`src/rtl/quadrature_lo_pkg.sv`:
```
// Shared types and helpers for the quadrature LO generator.
// QLO_DUTY25_EN selects the one-hot (1/N duty) phase decode instead of the 50% overlapping decode.
package quadrature_lo_pkg;

    typedef enum logic [1:0] {
        IDLE = 2'd0,
        RUN  = 2'd1,
        STOP = 2'd2
    } state_t;

    function automatic int ph_w(input int num_phases);
        return $clog2(num_phases);
    endfunction

    // Level of LO phase k while the ring sits at state p (num_phases is a power of two).
    function automatic logic phase_bit(input int p, input int k, input int num_phases);
`ifdef QLO_DUTY25_EN
        return (p == k);
`else
        return (((p - k) & (num_phases - 1)) < (num_phases / 2));
`endif
    endfunction

endpackage

```
`src/rtl/quadrature_lo_gen_if.sv`:
```
// Control/status bundle between the LO generator and its controller.
interface quadrature_lo_gen_if #(
    parameter int DIV_W      = 8,
    parameter int NUM_PHASES = 4
);
    logic                  en;
    logic                  cfg_load;
    logic [DIV_W-1:0]      div_ratio;
    logic                  dir;
    logic [NUM_PHASES-1:0] out_ph;
    logic                  lo_sync;
    logic                  busy;
    logic                  cfg_pending;

    modport master (
        output en, cfg_load, div_ratio, dir,
        input  out_ph, lo_sync, busy, cfg_pending
    );

    modport slave (
        input  en, cfg_load, div_ratio, dir,
        output out_ph, lo_sync, busy, cfg_pending
    );
endinterface

```
`src/rtl/quadrature_lo_gen_prescaler.sv`:
```
// Prescale counter producing the phase-advance tick, with pending/active ratio handover.
module lo_prescaler #(
    parameter int DIV_W       = 8,
    parameter int DEFAULT_DIV = 0
) (
    input  logic             clk,
    input  logic             n_rst,
    input  logic             running,
    input  logic             cfg_load,
    input  logic [DIV_W-1:0] div_ratio,
    output logic             tick,
    output logic             apply,
    output logic             cfg_pending
);
    localparam logic [DIV_W-1:0] DIV_DEF = DIV_W'(DEFAULT_DIV);
    localparam logic [DIV_W-1:0] DIV_ONE = DIV_W'(1);

    logic [DIV_W-1:0] cnt_reg, cnt_next;
    logic [DIV_W-1:0] act_div_reg, act_div_next;
    logic [DIV_W-1:0] pend_div_reg, pend_div_next;
    logic             pend_reg, pend_next;
    logic             load_direct;

    always_comb begin
        tick          = running && (cnt_reg == act_div_reg);
        // While idle a load goes straight to the active ratio so a start in the same cycle uses it.
        load_direct   = !running && cfg_load;
        apply         = running ? (pend_reg && tick) : (cfg_load || pend_reg);
        act_div_next  = act_div_reg;
        if (load_direct)
            act_div_next = div_ratio;
        else if (apply)
            act_div_next = pend_div_reg;
        pend_div_next = cfg_load ? div_ratio : pend_div_reg;
        pend_next     = pend_reg;
        if (cfg_load && running)
            pend_next = 1'b1;
        else if (apply)
            pend_next = 1'b0;
        cnt_next      = (!running || tick) ? '0 : cnt_reg + DIV_ONE;
    end

    always_ff @(posedge clk or negedge n_rst) begin
        if (!n_rst) begin
            cnt_reg      <= '0;
            act_div_reg  <= DIV_DEF;
            pend_div_reg <= DIV_DEF;
            pend_reg     <= 1'b0;
        end else begin
            cnt_reg      <= cnt_next;
            act_div_reg  <= act_div_next;
            pend_div_reg <= pend_div_next;
            pend_reg     <= pend_next;
        end
    end

    assign cfg_pending = pend_reg;

endmodule

```
`src/rtl/quadrature_lo_gen.sv`:
```
// Multiphase LO generator: run/stop FSM, phase ring with sideband select and registered decode.
// Build option QLO_DUTY25_EN switches the decode to one-hot non-overlapping phases.
module quadrature_lo_gen
    import quadrature_lo_pkg::*;
#(
    parameter int DIV_W       = 8,
    parameter int NUM_PHASES  = 4,
    parameter int DEFAULT_DIV = 0
) (
    input  logic                clk,
    input  logic                n_rst,
    quadrature_lo_gen_if.slave  lo
);
    localparam int              PH_W   = ph_w(NUM_PHASES);
    localparam logic [PH_W-1:0] PH_ONE = PH_W'(1);

    state_t                  state_reg, state_next;
    logic [PH_W-1:0]         p_reg, p_next, p_step;
    logic                    dir_act_reg, dir_act_next;
    logic                    dir_pend_reg, dir_pend_next;
    logic [NUM_PHASES-1:0]   out_ph_reg, out_ph_next;
    logic                    lo_sync_reg, lo_sync_next;
    logic                    running, tick, apply, cfg_pending;

    assign running = (state_reg != IDLE);

    lo_prescaler #(
        .DIV_W       (DIV_W),
        .DEFAULT_DIV (DEFAULT_DIV)
    ) u_prescaler (
        .clk         (clk),
        .n_rst       (n_rst),
        .running     (running),
        .cfg_load    (lo.cfg_load),
        .div_ratio   (lo.div_ratio),
        .tick        (tick),
        .apply       (apply),
        .cfg_pending (cfg_pending)
    );

    always_comb begin
        state_next = state_reg;
        p_step     = dir_act_reg ? (p_reg - PH_ONE) : (p_reg + PH_ONE);
        p_next     = p_reg;
        case (state_reg)
            IDLE: begin
                if (lo.en) begin
                    state_next = RUN;
                    p_next     = '0;
                end
            end
            RUN: begin
                if (tick)
                    p_next = p_step;
                if (!lo.en)
                    state_next = STOP;
            end
            STOP: begin
                if (tick)
                    p_next = p_step;
                // Stop only on the wrap so the last phase cycle is never cut short.
                if (lo.en)
                    state_next = RUN;
                else if (tick && (p_next == '0))
                    state_next = IDLE;
            end
            default: state_next = IDLE;
        endcase

        dir_pend_next = lo.cfg_load ? lo.dir : dir_pend_reg;
        dir_act_next  = dir_act_reg;
        if (!running && lo.cfg_load)
            dir_act_next = lo.dir;
        else if (apply)
            dir_act_next = dir_pend_reg;

        lo_sync_next = (state_next == RUN) && (p_next == '0) && ((state_reg == IDLE) || tick);
    end

    // Outputs are decoded from next-state values so the flops track p with no combinational glitches.
    for (genvar gi = 0; gi < NUM_PHASES; gi++) begin : g_decode
        assign out_ph_next[gi] = (state_next != IDLE) && phase_bit(int'(p_next), gi, NUM_PHASES);
    end

    always_ff @(posedge clk or negedge n_rst) begin
        if (!n_rst) begin
            state_reg    <= IDLE;
            p_reg        <= '0;
            dir_act_reg  <= 1'b0;
            dir_pend_reg <= 1'b0;
            out_ph_reg   <= '0;
            lo_sync_reg  <= 1'b0;
        end else begin
            state_reg    <= state_next;
            p_reg        <= p_next;
            dir_act_reg  <= dir_act_next;
            dir_pend_reg <= dir_pend_next;
            out_ph_reg   <= out_ph_next;
            lo_sync_reg  <= lo_sync_next;
        end
    end

    assign lo.out_ph      = out_ph_reg;
    assign lo.lo_sync     = lo_sync_reg;
    assign lo.busy        = running;
    assign lo.cfg_pending = cfg_pending;

endmodule
```
`src/flat_wrapper.sv`:
```
// flat-port wrapper written by rule: the top's interface ports become plain ports
module quadrature_lo_gen_flat import quadrature_lo_pkg::*;
#(
    parameter int DIV_W       = 8,
    parameter int NUM_PHASES  = 4,
    parameter int DEFAULT_DIV = 0
)
  (clk, n_rst, lo_en, lo_cfg_load, lo_div_ratio, lo_dir, lo_out_ph, lo_lo_sync, lo_busy, lo_cfg_pending);
  quadrature_lo_gen_if #(.DIV_W(DIV_W), .NUM_PHASES(NUM_PHASES)) lo_i ();
  input  logic clk;
  input  logic n_rst;
  input wire logic [$bits(lo_i.en)-1:0] lo_en;
  input wire logic [$bits(lo_i.cfg_load)-1:0] lo_cfg_load;
  input wire logic [$bits(lo_i.div_ratio)-1:0] lo_div_ratio;
  input wire logic [$bits(lo_i.dir)-1:0] lo_dir;
  output wire logic [$bits(lo_i.out_ph)-1:0] lo_out_ph;
  output wire logic [$bits(lo_i.lo_sync)-1:0] lo_lo_sync;
  output wire logic [$bits(lo_i.busy)-1:0] lo_busy;
  output wire logic [$bits(lo_i.cfg_pending)-1:0] lo_cfg_pending;
  assign lo_i.en = lo_en;
  assign lo_i.cfg_load = lo_cfg_load;
  assign lo_i.div_ratio = lo_div_ratio;
  assign lo_i.dir = lo_dir;
  assign lo_out_ph = lo_i.out_ph;
  assign lo_lo_sync = lo_i.lo_sync;
  assign lo_busy = lo_i.busy;
  assign lo_cfg_pending = lo_i.cfg_pending;
  quadrature_lo_gen #(.DIV_W(DIV_W), .NUM_PHASES(NUM_PHASES), .DEFAULT_DIV(DEFAULT_DIV)) u_core (.clk(clk), .n_rst(n_rst), .lo(lo_i));
endmodule
```
`config.mk`:
```
export PLATFORM = asap7
export DESIGN_NAME = quadrature_lo_gen_flat
export DESIGN_NICKNAME = d
export VERILOG_FILES = /design/src/rtl/quadrature_lo_pkg.sv /design/src/rtl/quadrature_lo_gen_if.sv /design/src/rtl/quadrature_lo_gen_prescaler.sv /design/src/rtl/quadrature_lo_gen.sv /design/src/flat_wrapper.sv
export SDC_FILE = /design/constraint.sdc
export NUM_CORES = 1
export LEC_CHECK = 0
export BUFFER_PORTS_ARGS = -buffer_cell BUFx2_ASAP7_75t_R
export CAP_MARGIN = 20
export CORE_ASPECT_RATIO = 0.6
export CORE_MARGIN = 1
export CORE_UTILIZATION = 55
export CORNER = TC
export DETAILED_ROUTE_END_ITERATION = 8
export PLACE_DENSITY = 0.76
export SETUP_SLACK_MARGIN = 50.0
export SYNTH_ARGS = -nofsm -noshare
export SYNTH_HDL_FRONTEND = slang
export SYNTH_SLANG_ARGS = --single-unit
```
`constraint.sdc`:
```
# times in ps, capacitances in fF
create_clock -name clk -period 548 [get_ports clk]
set_input_delay 27.4 -clock clk [delete_from_list [all_inputs] [get_ports clk]]
set_output_delay 27.4 -clock clk [all_outputs]
set_load 5 [all_outputs]
```
* Word-level counts from Yosys, hierarchy flattened
Index checks and enable logic that the tools add are counted.
** Storage, ports and cells
- Register bits :: 36
- Output and inout port bits :: 7
- Bits of input ports :: 13
- Word-level logic and storage cells :: 64
** Operators by class
- Multiplexer cells :: 18
- Magnitude comparators :: 4
- Eq/ne operators :: 4
- Reduce and logical (&&, ||, !) cells :: 22
- Add/subtract/negate cells :: 6
** Operator list (number)
- two-way mux 8 bit :: 3
- two-way mux 2 bit :: 8
- one-hot mux 2 bit (3 select lines) :: 2
- logical AND 1 bit :: 11
- adder 8 x 1 -> 8 bit, second input constant :: 1
- == test 8 bit :: 1
- < comparator 2 bit, second input constant :: 4
- nonzero test 2 bit :: 4
- logical NOT 2 bit :: 3
- two-way mux 1 bit :: 5
- == test 2 x 1 -> 1 bit, second input constant :: 2
- subtractor 2 x 1 -> 2 bit, second input constant :: 2
- subtractor 2 bit, second input constant :: 2
- logical OR 1 bit :: 3
- adder 2 x 1 -> 2 bit, second input constant :: 1
- == test 2 bit, second input constant :: 1
- logical NOT 1 bit :: 1

* Longest topological paths before layout
Gate-level depths: netlist of the first run.
- Depth in word-level cells :: 12
- Gate-level depth with buffers :: 8
- Mapped depth without buffers :: 6

* Cells and area by module
From an unflattened synthesis of the first run, not the netlist that was laid out.
** Second synthesis, totals
- Cells, all modules :: 176
- Area, all modules :: 28.110 um2
** By module, submodules not included
- lo_prescaler :: sequential area each 9.477 um2, times used 1, cells an instance 114, area an instance 18.969 um2
- quadrature_lo_gen :: sequential area each 4.170 um2, times used 1, cells an instance 62, area an instance 9.142 um2

* Least setup slack after synthesis of the first run
Ideal clock, no wire load.
- Kind :: register to register
- Start :: register u_core.u_prescaler.cnt_reg[3]
- End :: register u_core.lo_sync_reg (netlist: u_core.lo.lo_sync)
- Setup slack :: 235.2 ps
- Data required time :: 527.2 ps
- Library setup time :: 20.8 ps
- Stages on the path, launching flop included :: 8
- Arrival time :: 291.9 ps
- Clock period less this slack :: 312.8 ps
- Path buffers :: 1
- Path through :: DFFASRHQNx1 > XOR2x2 > OR4x1 > OR5x1 > AND3x2 > BUFx6f > OR4x1 > NOR2x2
** On the way
- Elaborated cells on any way between the ends :: 15
- Those cells by class :: eq/ne (2); mux (6); reduce/logical (7)
** RTL lines
- from (decl) :: line quadrature_lo_gen_prescaler.sv:18 : logic [DIV_W-1:0] cnt_reg, cnt_next;
- from (signal assigned) :: line quadrature_lo_gen_prescaler.sv:50 : cnt_reg <= cnt_next;
- == test 8 bit (*) :: line quadrature_lo_gen_prescaler.sv:25 : tick = running && (cnt_reg == act_div_reg);
- logical AND 1 bit (*) :: line quadrature_lo_gen_prescaler.sv:25
- two-way mux 2 bit (*) :: line quadrature_lo_gen.sv:53, quadrature_lo_gen.sv:59
- two-way mux 2 bit :: line quadrature_lo_gen.sv:45 : case (state_reg)
- one-hot mux 2 bit (3 select lines) (*) :: line quadrature_lo_gen.sv:45
- named net u_core.p_next[0] :: line quadrature_lo_gen.sv:18 : logic [PH_W-1:0] p_reg, p_next, p_step;
- logical NOT 2 bit (*) :: line quadrature_lo_gen.sv:77 : lo_sync_next = (state_next == RUN) && (p_next == '0) && ((state_reg == IDLE) || tick);
- logical AND 1 bit (*) (2 in a row) :: line quadrature_lo_gen.sv:77
- named net u_core.lo_sync_next :: line quadrature_lo_gen.sv:22 : logic lo_sync_reg, lo_sync_next;
- to (signal assigned) :: line quadrature_lo_gen.sv:99 : lo_sync_reg <= lo_sync_next;
- to (decl) :: line quadrature_lo_gen.sv:22
The timed path passes the listed nets; every way through them passes the cells marked *. The select of a mux whose other input is x is not followed.
A chain may end at the register's enable or synchronous reset.

* Worst setup path in the final report of the first run
- Start :: register u_core.u_prescaler.cnt_reg[3]
- End :: register u_core.dir_act_reg
** On the way
- Longest elaborated chain between the ends :: 5
** Ends and longest elaborated chain
- == test 8 bit :: line quadrature_lo_gen_prescaler.sv:25
- logical AND 1 bit :: line quadrature_lo_gen_prescaler.sv:25
- logical AND 1 bit :: line quadrature_lo_gen_prescaler.sv:28 : apply = running ? (pend_reg && tick) : (cfg_load || pend_reg);
- two-way mux 1 bit :: line quadrature_lo_gen_prescaler.sv:28
- nonzero test 2 bit (no line)
- to (signal assigned) :: line quadrature_lo_gen.sv:96 : dir_act_reg <= dir_act_next;
- to (decl) :: line quadrature_lo_gen.sv:19 : logic dir_act_reg, dir_act_next;
No other way between the ends.

==> results.toml, run 1 <==
[outcome]
status = "complete, no violations"

[cts]
cts_resized = 0
cts_made_buffers = 5
clk_latency_ps = 52
htreeDepth = 2
clock_path_buffers = 2
cts_tree = "done"
ctsRootBufferMaster = "BUFx2"
cts.sinks = 36
clkSlewWorstSetupHoldPaths_ps = 32

[logic_synthesis]
ys_seq_elements = 36
seq_area_frac_synth_pct = 46.2
synth.cell_area_um2 = 29.5
yosys.cell_types.count = 34
yosys_warnings = 1
synthCells = 188
synthFlopType = "DFFASRHQNx1"
syn-mean-instance-area_um2 = 0.157
synthArstFlopShare_pct = 100

[global_routing]
grt_max_degree = 37
grt_first_pass_wirelength_um = 782
gr-total-overflow = 0
grt_pass1_vias = 1719
grt_usage_pct = 6.91

[setup_path]
arrival_ps = 366
cp_top_family = "simple AND/OR/NAND/NOR gates"
crit_path_start = "u_core.u_prescaler.cnt_reg[3]"
cp.depth = 6
r2r_setup_slack_ps = 213
crit_path_frequent_cell = "NAND2x2"
critical_path_class = "reg2reg"
timing.rr.start = "u_core.u_prescaler.cnt_reg[3]"
crit_path_end_kind = "flip-flop"
crit_end = "u_core.dir_act_reg"
critPathLaunchType = "flip-flop"
slowest_delay_ps = 82
ff2ff_path_depth = 6
path_buf_inv = 0
path_cells = "XNOR2x2, AND4x1, NAND2x2, NAND2x2, OAI21x1, AOI22x1"
path_max_fanout = 10
slowest_stage = "DFFASRHQNx1"
worst_ep_required_time_ps = 578
rr_endpoint = "u_core.dir_act_reg"

[sta]
final_max_slew_viol_count = 0
fin_crit_ps = 335
setup_violations = 0
final-hold-violation-count = 0
rsz0062_at_grt = "false"
tns_ps = 0
skew_ps = 4.97
relSlewSlack_pct = 50.7
max_freq_mhz = 2980
tightestPinTransition_ps = 158
finalCritPeriodShare_pct = 61.2

[detailed_routing]
num_vias = 1901
firstDrtPassIters = 2
avgViaCountPerCell = 6.58
drtAntennaViolNets = 0
drc = 0
dr_wl_m3_um = 201
drtIter0Drc = 44
top_layer_used = "M5"
wirelength_um = 473
wl_m4_um = 54
wl_per_cell_um = 1.64
wl_m2_um = 205

[floorplanning]
io_pins = 20
die_w_um = 11.5
die_area_um2 = 88.0
core-area_um2 = 50.7
row_count = 20
die_h_um = 7.68
initial_core_util_pct = 58.2

[cells_and_area]
final_cell_mix = "DFFASRHQNx1, TIEHIx1, BUFx2"
nets = 262
layout-drive-gt1-share_pct = 32.1
fillers = 282
post-route-util_pct = 67.2
layout.area.seq_um2 = 13.6
area_growth_syn_to_layout_pct = 15.4
n_antenna_cell = 0
multiInputGateArea_um2 = 14.0

[placed_design]
port_buffers = 19
dpl.hpwl_um = 359
gp_congestion = 0.532

[power]
total_power_w = 0.000195
pwr_density_cell_mw_per_mm2 = 5710
vdd_drop_max_uv = 2450
p_leak_nw = 20.8

[run]
maxCapViolations = 0

[min_path]
hold_class = "in2reg"
==> final cells by class <==
cell class,count,area share [%]
Inverter,24,3.12
Sequential cell,36,40.0
Multi-Input combinational cell,119,41.0
Clock buffer,7,2.09
Tap cell,40,3.42
Timing Repair Buffer,27,5.77
Tie cell,36,4.62
==> cells by family after synthesis <==
group	synth area share, %
AO/OA/AOI/OAI	17.2
XOR/XNOR	12.5
buffers and inverters	6.37
flip-flops	46.2
other	0.148
AND/OR/NAND/NOR	17.5
==> routing by layer <==
layer,up-vias,GRT usage (%)
M6,0,0
M1,713,-
M7,-,0
M5,0,1.57
M2,1047,18.1
M4,19,2.69
M3,122,11.7
==> per-stage QoR <==
stage	cells	hold slack (ps)	setup slack, ps	cell area (um2)
2_1_floorplan	223	6.24	235	31.1
3_3_place_gp	274	52.5	222	32.8
3_5_place_dp	274	52.9	219	32.8
4_1_cts	289	1.30	215	34.1
5_1_grt	289	0.185	204	34.1
6_report	289	1.22	213	34.1
==> power breakdown <==
part           internal [W]   total, W  switching (W)
Combinational     0.0000349  0.0000617      0.0000268
Sequential        0.0000730  0.0000872      0.0000141
Clock             0.0000215  0.0000457      0.0000242
Total              0.000129   0.000195      0.0000651
==> cells in the mapped netlist, types with 2 or more instances <==
library cell | count | area (um2)
DFFASRHQNx1 | 36 | 13.6
INVx1 | 23 | 1.01
NOR2x1 | 12 | 1.05
XNOR2x2 | 11 | 1.76
XOR2x2 | 11 | 1.76
AND3x1 | 10 | 0.875
AO21x1 | 10 | 0.875
AO22x1 | 9 | 1.18
AOI22x1 | 7 | 1.02
NAND2x1 | 7 | 0.612
AND2x2 | 6 | 0.525
OR3x1 | 5 | 0.437
BUFx2 | 4 | 0.292
OA21x2 | 4 | 0.408
OR4x1 | 4 | 0.408
BUFx6f | 3 | 0.437
OAI21x1 | 3 | 0.350
AND4x1 | 2 | 0.204
AO22x2 | 2 | 0.292
NAND2x2 | 2 | 0.292
OA211x2 | 2 | 0.233
OA31x2 | 2 | 0.437
OR2x2 | 2 | 0.175
==> worst reg2reg max path, stage by stage (launching register included) <==
cell         delay [ps]
DFFASRHQNx1          82
XNOR2x2              38
AND4x1               47
NAND2x2              24
NAND2x2              37
OAI21x1              57
AOI22x1              30
==> timing repair <==
| action | in CTS | in global routing |
|---|---|---|
| setup buffers | 0 | 0 |
| hold endpoints to repair | 8 | 0 |
| hold buffers | 8 | 0 |
| endpoints found under the setup margin | 0 | 0 |
==> how the worst min path moves through the flow <==
stage | from | cells after the start | endpoint | slack [ps]
after detailed placement | lo_div_ratio[5] | 2 | u_core.u_prescaler.pend_div_reg[5] | 53
after global placement | lo_dir | 2 | u_core.dir_pend_reg | 52
after floorplan | n_rst | 0 | u_core.dir_act_reg | 6
after CTS | lo_div_ratio[0] | 4 | u_core.u_prescaler.pend_div_reg[0] | 1
after global routing | lo_div_ratio[0] | 4 | u_core.u_prescaler.pend_div_reg[0] | 0.2
final | lo_div_ratio[0] | 4 | u_core.u_prescaler.pend_div_reg[0] | 1
Power figures use the tool's default switching activity.
==> run 2: changes to the inputs <==
--- a/config.mk
+++ b/config.mk
@@ -9,10 +9,10 @@
 export CAP_MARGIN = 20
 export CORE_ASPECT_RATIO = 0.6
 export CORE_MARGIN = 1
-export CORE_UTILIZATION = 55
+export CORE_UTILIZATION = 54
 export CORNER = TC
 export DETAILED_ROUTE_END_ITERATION = 8
-export PLACE_DENSITY = 0.76
+export PLACE_DENSITY = 0.78
 export SETUP_SLACK_MARGIN = 50.0
 export SYNTH_ARGS = -nofsm -noshare
 export SYNTH_HDL_FRONTEND = slang
==> constraint.sdc (replaced) <==
# times in ps, capacitances in fF
create_clock -name clk -period 270 [get_ports clk]
set_input_delay 13.5 -clock clk [delete_from_list [all_inputs] [get_ports clk]]
set_output_delay 13.5 -clock clk [all_outputs]
set_load 5 [all_outputs]
==> results.toml, run 2 (synthesis gave the netlist of run 1 again) <==
[floorplanning]
initial_core_util_pct = 57.6
die_h_um = 7.73
die_w_um = 11.5
io_pins = 20
die_area_um2 = 89.3
row_count = 20
core-area_um2 = 51.3

[detailed_routing]
drtAntennaViolNets = 0
wirelength_um = 584
avgViaCountPerCell = 6.24
firstDrtPassIters = 3
num_vias = 2264
drc = 0
drtIter0Drc = 29
wl_per_cell_um = 1.61

[cells_and_area]
n_antenna_cell = 0
area_growth_syn_to_layout_pct = 38.9
fillers = 221
layout_commonest_cell = "BUFx3"
final_cell_mix = "BUFx3, BUFx2, DFFASRHQNx1, TIEHIx1, INVx1"
layout-drive-gt1-share_pct = 48.3
nets = 336
post-route-util_pct = 79.9
stdcell_count = 363

[placed_design]
gp_congestion = 0.500
dp.cells = 311
port_buffers = 19
preCtsSetupSlack_ps = -35.6
dpl.hpwl_um = 406

[run]
maxCapViolations = 0

[cts]
clk_latency_ps = 53
ctsRootBufferMaster = "BUFx2"
htreeDepth = 2
cts_made_buffers = 5
clock_path_buffers = 2
cts_tree = "done"
clkSlewWorstSetupHoldPaths_ps = 35
cts.sinks = 36

[power]
pwr_density_cell_mw_per_mm2 = 11000
p_leak_nw = 32.8
vdd_drop_max_uv = 5270

[sta]
skew_ps = 5.65
finalCritPeriodShare_pct = 113
relSlewSlack_pct = 48.1
setup_violations = 17
fin_crit_ps = 305
tightestPinTransition_ps = 166
setup_slack_ps = -35.3
rsz0062_at_grt = "true"
final_max_slew_viol_count = 0
final-hold-violation-count = 3
holdWs_ps = -2.85
max_freq_mhz = 3280

[setup_path]
critPathLaunchType = "flip-flop"
ff2ff_path_depth = 6
critical_path_class = "reg2reg"
r2r_setup_slack_ps = -35
worst_ep_required_time_ps = 311
crit_path_end_kind = "flip-flop"
rr_endpoint = "u_core.lo.out_ph[3]"
arrival_ps = 347
timing.rr.start = "u_core.u_prescaler.cnt_reg[5]"
path_max_fanout = 4

[global_routing]
gr-total-overflow = 0
grt_pass1_vias = 2048
grt_max_degree = 37
grt_usage_pct = 8.52
grt_first_pass_wirelength_um = 977

[min_path]
hold_class = "in2async"

[outcome]
status = "finished with violations"
violations = "hold timing, setup timing"
## run 2: cell count changes in the layout (fill, tap and decap cells not counted), sizes merged
cell | previous run | this run
BUF | 34 | 108
## run 2: worst max-delay path by stage
stage | from | endpoint | slack [ps] | cells past startpoint
CTS | u_core.u_prescaler.cnt_reg[3] | u_core.lo.out_ph[3] | -35 | 6
floorplan | u_core.u_prescaler.cnt_reg[2] | u_core.lo.out_ph[3] | -41 | 7
finish | u_core.u_prescaler.cnt_reg[5] | u_core.lo.out_ph[3] | -35 | 6
global route | u_core.u_prescaler.cnt_reg[0] | u_core.lo.out_ph[3] | -40 | 7
global placement | u_core.u_prescaler.cnt_reg[4] | u_core.lo.out_ph[3] | -31 | 6
detailed placement | u_core.u_prescaler.cnt_reg[4] | u_core.lo.out_ph[3] | -36 | 6
## run 2: area by class of cell
type	instances	area [um2]	share of cell area (%)
Tie cell	36	1.57	3.84
Clock buffer	7	0.642	1.56
Sequential cell	36	13.6	33.3
Multi-Input combinational cell	119	14.1	34.4
Timing Repair Buffer	101	8.81	21.5
Tap cell	40	1.17	2.84
Inverter	24	1.09	2.67
## run 2: critical path, cell delays in order, from the launching register on
cell,delay (ps)
DFFASRHQNx1,76
XOR2x2,33
OR4x1,52
OA31x2,30
OR4x1,42
XOR2x2,39
OA21x2,22
## run 2: per-stage QoR
step                TNS, ps  instance area [um2]  total power [W]
floorplan              -408                 31.1         0.000286
global placement       -180                 36.2         0.000329
detailed placement     -214                 36.2         0.000331
CTS                    -280                 40.2         0.000446
global route           -474                 41.0         0.000466
finish                 -369                 41.0         0.000453
## run 2: routing by layer
metal | vias up | global-route usage, % | wire length, um
M1 | 861 | - | -
M2 | 1222 | 21.3 | 230
M3 | 160 | 15.9 | 267
M4 | 21 | 2.54 | 70
M5 | 0 | 2.14 | 15
M6 | 0 | 0 | 0
M7 | - | 0 | 0
## run 2: power by group
part           leakage (nW)  total [W]  internal [W]  switching [W]
clock                 0.716  0.0000889     0.0000380      0.0000509
sequential             6.04   0.000166      0.000148      0.0000174
combinational          26.1   0.000199      0.000119      0.0000802
total                  32.8   0.000453      0.000305       0.000148
## run 2: repair_timing
action	4_1_cts	5_1_grt
hold buffers	18	0
pin swaps	14	10
gates resized for setup	11	4
hold endpoints to repair	56	0
setup buffers	19	8
endpoints found under the setup margin	27	27
